$ cat src/rtl/kim_mem_wb_stage_if.sv
// Data-memory request/acknowledge bus between the MEM stage (master) and data memory (slave).
interface kim_mem_wb_stage_if #(
  parameter int DATA_WIDTH = 32
);
  logic                  dmem_req;
  logic                  dmem_we;
  logic [DATA_WIDTH-1:0] dmem_addr;
  logic [DATA_WIDTH-1:0] dmem_wdata;
  logic                  dmem_ack;
  logic [DATA_WIDTH-1:0] dmem_rdata;

  modport master (
    output dmem_req,
    output dmem_we,
    output dmem_addr,
    output dmem_wdata,
    input  dmem_ack,
    input  dmem_rdata
  );

  modport slave (
    input  dmem_req,
    input  dmem_we,
    input  dmem_addr,
    input  dmem_wdata,
    output dmem_ack,
    output dmem_rdata
  );
endinterface

$ cat src/rtl/kim_mem_wb_stage.sv
// MEM stage and MEM/WB register of the pipelined MIPS core: one load/store per instruction on a
// variable-latency req/ack bus, upstream stall while outstanding, bounded wait with timeout abort.
module kim_mem_wb_stage #(
    parameter int DATA_WIDTH     = 32,
    parameter int REG_ADDR_WIDTH = 5,
    parameter int TIMEOUT_CYCLES = 16
) (
    input  logic                      clk,
    input  logic                      rst,
    input  logic                      MemtoReg_i,
    input  logic                      MemWrite_i,
    input  logic                      RegWrite_i,
    input  logic [DATA_WIDTH-1:0]     alu_result_i,
    input  logic [DATA_WIDTH-1:0]     w_data_to_mem_i,
    input  logic [REG_ADDR_WIDTH-1:0] EX_MEM_Rt_or_Rd_i,
    kim_mem_wb_stage_if.master        dmem,
    output logic                      mem_stall_o,
    output logic                      MemtoReg_reg_o,
    output logic                      RegWrite_reg_o,
    output logic [DATA_WIDTH-1:0]     mem_rdata_reg_o,
    output logic [DATA_WIDTH-1:0]     alu_result_reg_o,
    output logic [REG_ADDR_WIDTH-1:0] MEM_WB_Rt_or_Rd_reg_o,
    output logic                      mem_err_reg_o
);

    localparam int CW = $clog2(TIMEOUT_CYCLES + 1);

    typedef enum logic {
        IDLE,
        WAIT
    } state_t;

    state_t          state_q, state_d;
    logic [CW-1:0]   wait_cnt_q, wait_cnt_d;

    logic            access;
    logic            is_load;
    logic            timeout_hit;
    logic            stall;

    logic                      MemtoReg_q, MemtoReg_d;
    logic                      RegWrite_q, RegWrite_d;
    logic [DATA_WIDTH-1:0]     mem_rdata_q, mem_rdata_d;
    logic [DATA_WIDTH-1:0]     alu_result_q, alu_result_d;
    logic [REG_ADDR_WIDTH-1:0] dest_q, dest_d;
    logic                      mem_err_q, mem_err_d;

    // A store wins when both MemtoReg and MemWrite are set.
    assign access  = MemtoReg_i | MemWrite_i;
    assign is_load = MemtoReg_i & ~MemWrite_i;

    // State register
    always_ff @(posedge clk or posedge rst) begin
        if (rst) begin
            state_q    <= IDLE;
            wait_cnt_q <= '0;
        end else begin
            state_q    <= state_d;
            wait_cnt_q <= wait_cnt_d;
        end
    end

    // Next-state logic
    always_comb begin
        state_d    = state_q;
        wait_cnt_d = wait_cnt_q;
        unique case (state_q)
            IDLE: begin
                if (access && !dmem.dmem_ack) begin
                    state_d    = WAIT;
                    wait_cnt_d = CW'(1);
                end
            end
            WAIT: begin
                if (!access || dmem.dmem_ack || timeout_hit) begin
                    state_d    = IDLE;
                    wait_cnt_d = '0;
                end else begin
                    wait_cnt_d = wait_cnt_q + CW'(1);
                end
            end
            default: begin
                state_d    = IDLE;
                wait_cnt_d = '0;
            end
        endcase
    end

    // Output logic; reset gates the request so it drops in the same cycle rst rises.
    always_comb begin
        timeout_hit       = (state_q == WAIT) && !dmem.dmem_ack &&
                            (wait_cnt_q == CW'(TIMEOUT_CYCLES));
        dmem.dmem_req     = access & ~rst;
        dmem.dmem_we      = MemWrite_i;
        dmem.dmem_addr    = alu_result_i;
        dmem.dmem_wdata   = w_data_to_mem_i;
        stall             = dmem.dmem_req & ~dmem.dmem_ack & ~timeout_hit;
        mem_stall_o       = stall;
    end

    // MEM/WB next values: bubble while stalled, abort marker on timeout, else capture.
    always_comb begin
        MemtoReg_d   = 1'b0;
        RegWrite_d   = 1'b0;
        mem_err_d    = 1'b0;
        mem_rdata_d  = mem_rdata_q;
        alu_result_d = alu_result_q;
        dest_d       = dest_q;
        if (!stall) begin
            alu_result_d = alu_result_i;
            dest_d       = EX_MEM_Rt_or_Rd_i;
            if (timeout_hit) begin
                mem_err_d   = 1'b1;
                mem_rdata_d = '0;
            end else begin
                RegWrite_d  = RegWrite_i;
                MemtoReg_d  = is_load;
                mem_rdata_d = (is_load && dmem.dmem_ack) ? dmem.dmem_rdata : '0;
            end
        end
    end

    always_ff @(posedge clk or posedge rst) begin
        if (rst) begin
            MemtoReg_q   <= 1'b0;
            RegWrite_q   <= 1'b0;
            mem_rdata_q  <= '0;
            alu_result_q <= '0;
            dest_q       <= '0;
            mem_err_q    <= 1'b0;
        end else begin
            MemtoReg_q   <= MemtoReg_d;
            RegWrite_q   <= RegWrite_d;
            mem_rdata_q  <= mem_rdata_d;
            alu_result_q <= alu_result_d;
            dest_q       <= dest_d;
            mem_err_q    <= mem_err_d;
        end
    end

    assign MemtoReg_reg_o        = MemtoReg_q;
    assign RegWrite_reg_o        = RegWrite_q;
    assign mem_rdata_reg_o       = mem_rdata_q;
    assign alu_result_reg_o      = alu_result_q;
    assign MEM_WB_Rt_or_Rd_reg_o = dest_q;
    assign mem_err_reg_o         = mem_err_q;

endmodule

$ cat src/flat_wrapper.sv
// flat-port wrapper written by rule: the top's interface ports become plain ports
module kim_mem_wb_stage_flat 
#(
    parameter int DATA_WIDTH     = 32,
    parameter int REG_ADDR_WIDTH = 5,
    parameter int TIMEOUT_CYCLES = 16
)
  (clk, rst, MemtoReg_i, MemWrite_i, RegWrite_i, alu_result_i, w_data_to_mem_i, EX_MEM_Rt_or_Rd_i, mem_stall_o, MemtoReg_reg_o, RegWrite_reg_o, mem_rdata_reg_o, alu_result_reg_o, MEM_WB_Rt_or_Rd_reg_o, mem_err_reg_o, dmem_dmem_req, dmem_dmem_we, dmem_dmem_addr, dmem_dmem_wdata, dmem_dmem_ack, dmem_dmem_rdata);
  kim_mem_wb_stage_if #(.DATA_WIDTH(DATA_WIDTH)) dmem_i ();
  input  logic clk;
  input  logic rst;
  input  logic MemtoReg_i;
  input  logic MemWrite_i;
  input  logic RegWrite_i;
  input  logic [DATA_WIDTH-1:0] alu_result_i;
  input  logic [DATA_WIDTH-1:0] w_data_to_mem_i;
  input  logic [REG_ADDR_WIDTH-1:0] EX_MEM_Rt_or_Rd_i;
  output logic mem_stall_o;
  output logic MemtoReg_reg_o;
  output logic RegWrite_reg_o;
  output logic [DATA_WIDTH-1:0] mem_rdata_reg_o;
  output logic [DATA_WIDTH-1:0] alu_result_reg_o;
  output logic [REG_ADDR_WIDTH-1:0] MEM_WB_Rt_or_Rd_reg_o;
  output logic mem_err_reg_o;
  output wire logic [$bits(dmem_i.dmem_req)-1:0] dmem_dmem_req;
  output wire logic [$bits(dmem_i.dmem_we)-1:0] dmem_dmem_we;
  output wire logic [$bits(dmem_i.dmem_addr)-1:0] dmem_dmem_addr;
  output wire logic [$bits(dmem_i.dmem_wdata)-1:0] dmem_dmem_wdata;
  input wire logic [$bits(dmem_i.dmem_ack)-1:0] dmem_dmem_ack;
  input wire logic [$bits(dmem_i.dmem_rdata)-1:0] dmem_dmem_rdata;
  assign dmem_dmem_req = dmem_i.dmem_req;
  assign dmem_dmem_we = dmem_i.dmem_we;
  assign dmem_dmem_addr = dmem_i.dmem_addr;
  assign dmem_dmem_wdata = dmem_i.dmem_wdata;
  assign dmem_i.dmem_ack = dmem_dmem_ack;
  assign dmem_i.dmem_rdata = dmem_dmem_rdata;
  kim_mem_wb_stage #(.DATA_WIDTH(DATA_WIDTH), .REG_ADDR_WIDTH(REG_ADDR_WIDTH), .TIMEOUT_CYCLES(TIMEOUT_CYCLES)) u_core (.clk(clk), .rst(rst), .MemtoReg_i(MemtoReg_i), .MemWrite_i(MemWrite_i), .RegWrite_i(RegWrite_i), .alu_result_i(alu_result_i), .w_data_to_mem_i(w_data_to_mem_i), .EX_MEM_Rt_or_Rd_i(EX_MEM_Rt_or_Rd_i), .dmem(dmem_i), .mem_stall_o(mem_stall_o), .MemtoReg_reg_o(MemtoReg_reg_o), .RegWrite_reg_o(RegWrite_reg_o), .mem_rdata_reg_o(mem_rdata_reg_o), .alu_result_reg_o(alu_result_reg_o), .MEM_WB_Rt_or_Rd_reg_o(MEM_WB_Rt_or_Rd_reg_o), .mem_err_reg_o(mem_err_reg_o));
endmodule
$ cat config.mk
export PLATFORM = ihp-sg13g2
export DESIGN_NAME = kim_mem_wb_stage_flat
export DESIGN_NICKNAME = d
export VERILOG_FILES = /design/src/rtl/kim_mem_wb_stage_if.sv /design/src/rtl/kim_mem_wb_stage.sv /design/src/flat_wrapper.sv
export SDC_FILE = /design/constraint.sdc
export NUM_CORES = 1
export LEC_CHECK = 0
export ABC_AREA = 0
export BUFFER_PORTS_ARGS = -buffer_cell sg13g2_buf_4
export CORE_ASPECT_RATIO = 0.5
export CORE_UTILIZATION = 28
export CTS_CLUSTER_DIAMETER = 200
export CTS_CLUSTER_SIZE = 6
export DETAILED_ROUTE_END_ITERATION = 12
export SLEW_MARGIN = 20
export SYNTH_ARGS = -nofsm -noshare
export SYNTH_HDL_FRONTEND = slang
export SYNTH_SLANG_ARGS = --single-unit
$ cat constraint.sdc
create_clock -name clk -period 3.4 [get_ports clk]
set_input_delay 0.17 -clock clk [delete_from_list [all_inputs] [get_ports clk]]
set_output_delay 0.17 -clock clk [all_outputs]
set_load 0.01 [all_outputs]
==> run_results.csv, run 1 <==
group,metric,value,unit
critical_path,critPathMaxStageDelay,0.25,ns
route,drc,0,
critical_path,cp.required,3.23,ns
yosys,syn_area,0.006340,mm^2
die,start_util,0.2928,
outcome,outcome,"complete, but fails checks",
layout,fin_util,0.4237,
power_and_ir_drop,total_power,2.533,mW
timing,slew_viol_final,0,
clock_tree,cts_root_buf,"buf_8",
critical_path,crit_fanout,8,
route,finalWirelength,14.32,mm
power_and_ir_drop,power.net_switching,0.3948,mW
die,die_width,247.8,um
timing,drv_fanout,1,
power_and_ir_drop,p_seq_frac,0.518,
global_route,grt_pass1_vias,2763,
route,via_per_inst,5.435,
global_route,grt_pass1_wl,20.92,mm
power_and_ir_drop,ir_drop,0.003195,V
die,core.rowCount,27,
critical_path,crit_slowest_cell,"nor4_2",
placement,dp_hpwl,12.27,mm
clock_tree,clk_pin_slew,0.03,ns
die,pin_count,246,
yosys,synth_cell_types,24,
die,die_h,141.4,um
global_route,grt_overflow,0,
yosys,seq_area_frac_synth,0.6027,
clock_tree,clkLatencyLatePin,0.29,ns
power_and_ir_drop,p_int,2.137,mW
placement,gp_congestion,0.4845,
timing,fmax,563.7,MHz
timing,period_share,0.5218,
global_route,antenna_found_initial,0,
yosys,synth_cells,298,
critical_path,critPathBufInv,4,
clock_tree,hold_buffers,0,
power_and_ir_drop,combPwrFrac,0.090,
placement,pre_cts_ws,1.774,ns
critical_path,cp-start-kind,"flop",
timing,holdWs,0.03768,ns
power_and_ir_drop,clock_power_share,0.392,
route,vias,2435,
clock_tree,clock_path_buffers,2,
clock_tree,cts.htree.levels,4,
yosys,syn_nets,405,
critical_path,worstPathCellList,"or3_1, nor4_2, nor2b_2, buf_1, buf_1, buf_1, buf_4",
timing,min_period,1.774,ns
layout,fillers,1290,
die,dieArea,0.03504,mm^2
placement,io_buffer_count,181,
layout,areaGrowthSynthToFinish,44.71,%
route,postRouteAntennaNets,0,
timing,rsz0062_at_grt,"false",
timing,tightestPinTransition,0.3016,ns
timing,max_slew_margin,0.8797,
timing,finalWorstSetupSlack,1.626,ns
route,drt_iter0_markers,95,
timing,hold_viol,0,
global_route,grt_usage,0.05440,
yosys,avgSynthCellArea,21.27,um^2
layout,diodes,0,
layout,nets,555,
timing,setup_viol_count_final,0,
yosys,synth_seq_cells,78,
critical_path,end_kind,"output port",
clock_tree,postCtsSetupBuffers,0,
timing,finalSetupTns,0,ns
yosys,ys_warn_count,1,
critical_path,crit_family,"buffers and inverters",
timing,clock_skew,0.009995,ns
power_and_ir_drop,power_density,276.1,mW/mm^2
global_route,grt_max_degree,17,
die,core_area,0.02165,mm^2
route,wl_per_cell,31.96,um
layout,final_layout_size_suffix_gt1_frac,0.4487,
clock_tree,numCtsBuffers,17,
critical_path,cp.arrival,1.60,ns
clock_tree,cts_tree,"built",
min_path,hold_class,"in -> reg",
outcome,violations,"max-fanout violations",
power_and_ir_drop,switching_share,0.1559,
flow_run,cap_violations,0,
power_and_ir_drop,p_leak,864.7,nW
route,firstDrtPassIters,4,
clock_tree,numClockSinks,78,
clock_tree,ctsResizeCount,0,
die,tap-cell-count,0,
critical_path,cp_common_cell,"buf_1",
critical_path,worstSetupPathType,"reg -> out",
[cells by family after synthesis]
group | synth area share
buffers and inverters | 0.1245
muxes | 0.1088
AOI/OAI and AO/OA | 0.07670
DFF | 0.6027
and+or+nand+nor | 0.08729
[state kept, by name (all words and copies together) (netlist names)]
name,flops
u_core.wait_cnt_q,5
u_core.MemtoReg_reg_o,1
u_core.state_q,1
u_core.RegWrite_reg_o,1
u_core.MEM_WB_Rt_or_Rd_reg_o,5
u_core.mem_err_reg_o,1
u_core.mem_rdata_reg_o,32
u_core.alu_result_reg_o,32
[metal layers]
| metal | up-vias | wire [um] | track usage | part of all wire |
|---|---|---|---|---|
| Metal5 | - | 0 | 0 | 0 |
| Metal2 | 1132 | 9348 | 0.1548 | 0.65 |
| Metal3 | 14 | 4926 | 0.07261 | 0.34 |
| Metal4 | 0 | 44 | 0.0007701 | 0.0031 |
| Metal1 | 1289 | - | - | - |
[power by group through the flow]
| stage | logic (mW) | clock network (mW) | registers, mW |
|---|---|---|---|
| floorplan | 0.0979 | 0 | 1.33 |
| global placement | 0.232 | 0 | 1.32 |
| detailed placement | 0.232 | 0 | 1.32 |
| CTS | 0.233 | 1.02 | 1.31 |
| global route | 0.246 | 1.05 | 1.32 |
| finish | 0.228 | 0.993 | 1.31 |
[path summary, 6_finish.rpt]
path	cells past startpoint	end	startpoint	slack, ns
min reg2reg	1	u_core.mem_rdata_reg_o[28]	u_core.mem_rdata_reg_o[28]	0.31
max in group asynchronous	5	u_core.mem_rdata_reg_o[12]	rst	2.50
max	7	mem_stall_o	u_core.wait_cnt_q[0]	1.63
min in group asynchronous	2	u_core.alu_result_reg_o[3]	rst	0.19
min	3	u_core.RegWrite_reg_o	RegWrite_i	0.04
max reg2reg	7	u_core.alu_result_reg_o[20]	u_core.wait_cnt_q[0]	1.82
[metrics by stage]
step / area, um^2 / std cells
after CTS: 9174 / 448
after floorplan: 6340 / 298
final: 9174 / 448
after global routing: 9174 / 448
after global placement: 8413 / 429
after detailed placement: 8413 / 429
[cell usage in the layout (no fill, tap or decap), types with 4 or more instances in the layout]
master    netlist  final
and2_1         35     35
mux2_1         38     38
buf_16          4     16
buf_4           3    181
o21ai_1         5      5
buf_1          70     28
nor3_1          6      6
nor2_1          4      4
a21o_1         34     34
dfrbpq_1       78     78
inv_1           6      8
[synth_stat cells]
cell type,instances,area [um^2]
nor3_1,6,54.43
inv_1,6,32.66
or4_1,1,14.52
buf_16,4,181.4
nand3_1,2,18.14
nor2b_2,1,12.70
nor4_1,1,10.89
nor2_1,4,29.03
dfrbpq_1,78,3821
mux2_1,38,689.5
or3_1,1,12.70
a21o_1,34,431.8
nand2_1,1,7.258
and3_1,1,12.70
o21ai_1,5,45.36
buf_4,3,43.55
or2_1,2,18.14
nor2b_1,1,9.072
buf_1,70,508.0
nand2b_2,1,14.52
a21oi_1,1,9.072
nor4_2,1,21.77
and2_1,35,317.5
buf_8,1,23.59
[worst min-delay path, cell delays in order]
cell	delay (ns)
buf_4	0.06
inv_1	0.03
nor3_1	0.03
[layout make-up]
cell class	instances	area [um^2]	area share
Clock buffer	17	749.3	0.08169
Clock inverter	2	10.89	0.001187
Inverter	6	32.66	0.003560
Multi-Input combinational cell	136	1729	0.1885
Sequential cell	78	3821	0.4165
Timing Repair Buffer	209	2830	0.3085
Power figures use the tool's default switching activity.
==> inputs of run 2 (changes only) <==
clock period = 1.8 ns   (was 3.4 ns; I/O delays follow)
==> run_results.csv, run 2 (synthesis gave the netlist of run 1 again) <==
group,metric,value,unit
layout,fillers,1226,
clock_tree,clk_pin_slew,0.03,ns
timing,drv_fanout,1,
die,core_area,0.02165,mm^2
min_path,whs_endpoint,"u_core.alu_result_reg_o[29]",
critical_path,r2r_start,"u_core.wait_cnt_q[0]",
clock_tree,cts_root_buf,"buf_8",
timing,holdWs,0.01249,ns
power_and_ir_drop,power_density,492.1,mW/mm^2
route,drc,0,
timing,finalWorstSetupSlack,0.1884,ns
layout,final_layout_size_suffix_gt1_frac,0.4085,
timing,min_period,1.612,ns
clock_tree,numClockSinks,78,
global_route,grt_usage,0.05718,
placement,gp_congestion,0.4831,
timing,tightestPinTransition,0.2810,ns
timing,fmax,620.5,MHz
layout,design_area,0.009874,mm^2
critical_path,cp.required,1.71,ns
timing,setup_viol_count_final,0,
global_route,grt_pass1_wl,22.08,mm
route,vias,2620,
die,tap-cell-count,0,
global_route,grt_pass1_vias,2876,
die,die_h,141.4,um
timing,rsz0062_at_grt,"false",
route,via_per_inst,5.325,
placement,place_area,0.008428,mm^2
min_path,min_from,"alu_result_i[29]",
clock_tree,clkLatencyLatePin,0.29,ns
global_route,grt_overflow,0,
timing,period_share,0.8953,
die,pin_count,246,
placement,pre_cts_ws,0.3946,ns
outcome,violations,"max-fanout violations",
critical_path,worstSetupPathType,"in -> out",
clock_tree,cts.htree.levels,4,
critical_path,cp.arrival,1.52,ns
placement,dp_hpwl,12.16,mm
layout,regArea,0.003821,mm^2
route,postRouteAntennaNets,0,
placement,dp_cells,431,
timing,slew_viol_final,0,
layout,nets,599,
critical_path,worstRegToRegCells,6,
die,dieArea,0.03504,mm^2
critical_path,cp-start-kind,"primary input",
critical_path,regToRegSetupSlack,0.44,ns
clock_tree,ctsResizeCount,0,
route,wl_per_cell,31.05,um
timing,hold_viol,0,
critical_path,crit_fanout,8,
timing,finalSetupTns,0,ns
route,drt_iter0_markers,140,
timing,max_slew_margin,0.8879,
layout,fin_util,0.4560,
layout,finalNonFillerCells,492,
placement,io_buffer_count,181,
die,core.rowCount,27,
critical_path,end_kind,"output port",
die,start_util,0.2928,
clock_tree,cts_tree,"built",
timing,clock_skew,0.003044,ns
layout,final_common_cell,"buf_4",
clock_tree,numCtsBuffers,17,
layout,diodes,0,
clock_tree,clock_path_buffers,2,
layout,multiInputGateArea,0.001729,mm^2
critical_path,r2r-end,"u_core.MEM_WB_Rt_or_Rd_reg_o[1]",
flow_run,cap_violations,0,
global_route,grt_max_degree,17,
layout,layout_common_cells,"buf_4 (181), dfrbpq_1 (78), dlygate4sd3_1 (42)",
power_and_ir_drop,p_leak,841.0,nW
min_path,hold_class,"in -> reg",
global_route,antenna_found_initial,0,
route,firstDrtPassIters,4,
power_and_ir_drop,ir_drop,0.006966,V
route,finalWirelength,15.28,mm
min_path,whs_path_depth,2,
outcome,outcome,"complete, but fails checks",
die,die_width,247.8,um
layout,areaGrowthSynthToFinish,55.75,%
power_and_ir_drop,total_power,4.859,mW
## run 2: cell types whose count changed in the layout (fill, tap and decap cells not counted)
| cell | previous run | this run |
|---|---|---|
| buf_1 | 28 | 30 |
| dlygate4sd3_1 | 0 | 42 |
## run 2: timing repair
item                                   in CTS  in global routing
setup buffers                               0                  0
hold buffers                               38                  4
endpoints found under the hold margin      38                  4
## run 2: power breakdown
group | switching (mW) | internal, mW
Sequential | 0.0396 | 2.44
Combinational | 0.175 | 0.318
Clock | 0.557 | 1.33
Total | 0.771 | 4.09
## run 2: cell type report
| class | count | share of cell area |
|---|---|---|
| Clock buffer | 17 | 0.07589 |
| Clock inverter | 2 | 0.001103 |
| Inverter | 6 | 0.003308 |
| Multi-Input combinational cell | 136 | 0.1751 |
| Sequential cell | 78 | 0.3870 |
| Timing Repair Buffer | 253 | 0.3576 |
## run 2: worst max-delay path by stage
stage,from,depth (start not counted),end,slack (ns)
floorplan,rst,1,u_core.MEM_WB_Rt_or_Rd_reg_o[0],0.15
global placement,u_core.wait_cnt_q[0],6,u_core.alu_result_reg_o[26],0.43
detailed placement,u_core.wait_cnt_q[0],6,u_core.alu_result_reg_o[25],0.39
CTS,dmem_dmem_ack,8,mem_stall_o,0.15
global route,dmem_dmem_ack,8,mem_stall_o,0.02
finish,dmem_dmem_ack,8,mem_stall_o,0.19
## run 2: metal layers
| layer | wire (um) | vias up | global-route usage |
|---|---|---|---|
| Metal1 | - | 1382 | - |
| Metal2 | 10290 | 1211 | 0.1701 |
| Metal3 | 4871 | 27 | 0.07037 |
| Metal4 | 115 | 0 | 0.001284 |
| Metal5 | 0 | - | 0 |
## run 2: worst max-delay path, cell delays in order
cell           delay, ns
dlygate4sd3_1       0.38
buf_4               0.10
nand2b_2            0.12
nor4_2              0.26
nor2b_2             0.08
buf_1               0.17
buf_1               0.19
buf_4               0.12
==> inputs of run 3 (changes only) <==
CORE_ASPECT_RATIO = 0.8   (was 0.5)
CORE_UTILIZATION = 44   (was 28)
PLACE_DENSITY = 0.81   (was default)
TNS_END_PERCENT = 10   (was default)
==> run_results.csv, run 3 (synthesis gave the netlist of run 1 again) <==
group,metric,value,unit
outcome,outcome,"complete, but fails checks",
outcome,violations,"max-fanout violations",
timing,clock_skew,0.003341,ns
clock_tree,numCtsBuffers,17,
global_route,grt_usage,0.08655,
critical_path,worstSetupPathType,"reg -> out",
timing,max_slew_margin,0.8834,
timing,slew_viol_final,0,
layout,final_common_cell,"buf_4",
global_route,grt_pass1_wl,22.79,mm
timing,rsz0062_at_grt,"false",
power_and_ir_drop,power_density,410.3,mW/mm^2
timing,period_share,0.8390,
layout,diodes,0,
clock_tree,clk_pin_slew,0.03,ns
die,start_util,0.4473,
timing,fmax,662.2,MHz
layout,nets,630,
critical_path,end_kind,"output port",
timing,tightestPinTransition,0.2923,ns
clock_tree,cts_root_buf,"buf_4",
route,vias,2752,
route,via_per_inst,5.262,
clock_tree,numClockSinks,78,
layout,multiInputGateArea,0.001729,mm^2
route,drc,0,
clock_tree,cts.htree.levels,4,
layout,regArea,0.003821,mm^2
global_route,grt_overflow,0,
global_route,grt_pass1_vias,3074,
timing,hold_viol,0,
min_path,hold_class,"in -> reg",
clock_tree,ctsResizeCount,0,
layout,layout_common_cells,"buf_4 (182), dfrbpq_1 (78), dlygate4sd3_1 (73)",
clock_tree,hold_buffers,72,
power_and_ir_drop,ir_drop,0.006614,V
clock_tree,clock_path_buffers,2,
die,core_area,0.01417,mm^2
global_route,grt_max_degree,17,
timing,drv_fanout,1,
route,wl_per_cell,29.29,um
placement,dp_hpwl,11.23,mm
global_route,antenna_found_initial,0,
die,die_h,142.4,um
die,core.rowCount,28,
critical_path,cp.required,1.71,ns
critical_path,cp.arrival,1.42,ns
power_and_ir_drop,p_leak,374.0,nW
flow_run,cap_violations,0,
route,firstDrtPassIters,4,
die,tap-cell-count,0,
die,die_width,169.2,um
placement,io_buffer_count,181,
route,postRouteAntennaNets,0,
timing,setup_viol_count_final,0,
route,drt_iter0_markers,151,
layout,final_layout_size_suffix_gt1_frac,0.3920,
clock_tree,clkLatencyLatePin,0.33,ns
route,finalWirelength,15.32,mm
die,pin_count,246,
placement,gp_congestion,0.5854,
layout,fin_util,0.7087,
critical_path,crit_fanout,8,
clock_tree,postCtsSetupBuffers,0,
timing,min_period,1.510,ns
timing,finalSetupTns,0,ns
clock_tree,cts_tree,"built",
die,dieArea,0.02409,mm^2
critical_path,cp-start-kind,"flop",
layout,areaGrowthSynthToFinish,58.44,%
layout,fillers,583,
run 3: worst paths after layout:
check | start | endpoint | slack, ns | cells after the start
worst max-delay path | u_core.wait_cnt_q[0] | mem_stall_o | 0.29 | 5
worst min-delay path | MemtoReg_i | u_core.state_q | 0.10 | 3
worst max register to register | u_core.wait_cnt_q[0] | u_core.mem_rdata_reg_o[10] | 0.43 | 6
worst min register to register | u_core.mem_rdata_reg_o[27] | u_core.mem_rdata_reg_o[27] | 0.31 | 1
max in group asynchronous | rst | u_core.mem_rdata_reg_o[25] | 0.80 | 5
min in group asynchronous | rst | u_core.mem_rdata_reg_o[1] | 0.50 | 3
run 3: through the flow:
stage	hold WS (ns)	cells	area, um^2	total power [mW]	worst slack [ns]
6_report	0.1049	523	10040	4.122	0.2899
2_1_floorplan	0.1487	298	6340	2.696	0.1476
5_1_grt	0.09327	523	10040	4.263	0.1438
3_3_place_gp	0.1800	431	8450	2.924	0.4967
3_5_place_dp	0.1800	431	8450	2.934	0.4523
4_1_cts	0.004254	522	10030	4.144	0.2868
run 3: worst max-delay path, cell delays in order, from the launching register on:
cell and delay [ns]:
dfrbpq_1 0.23, or3_1 0.16, nor4_2 0.24, nor2b_2 0.16, buf_1 0.18, buf_4 0.12
run 3: report_power, final:
part,switching (mW),internal (mW),total [mW]
logic,0.182,0.356,0.538
registers,0.0427,2.43,2.48
clock network,0.434,0.672,1.11
run 3: final cells by class:
cell class | count | area share
clock buffers | 17 | 0.03902
clock inverters | 2 | 0.001084
inverters | 6 | 0.003251
multi-input cells | 136 | 0.1721
flip-flops and latches | 78 | 0.3804
repair buffers | 284 | 0.4041
run 3: routing by layer:
metal / up-vias / global-route usage / wire length [um]
Metal1: 1445 / - / -
Metal5: - / 0 / 0
Metal4: 0 / 0.001554 / 131
Metal2: 1269 / 0.2331 / 8805
Metal3: 38 / 0.1255 / 6380
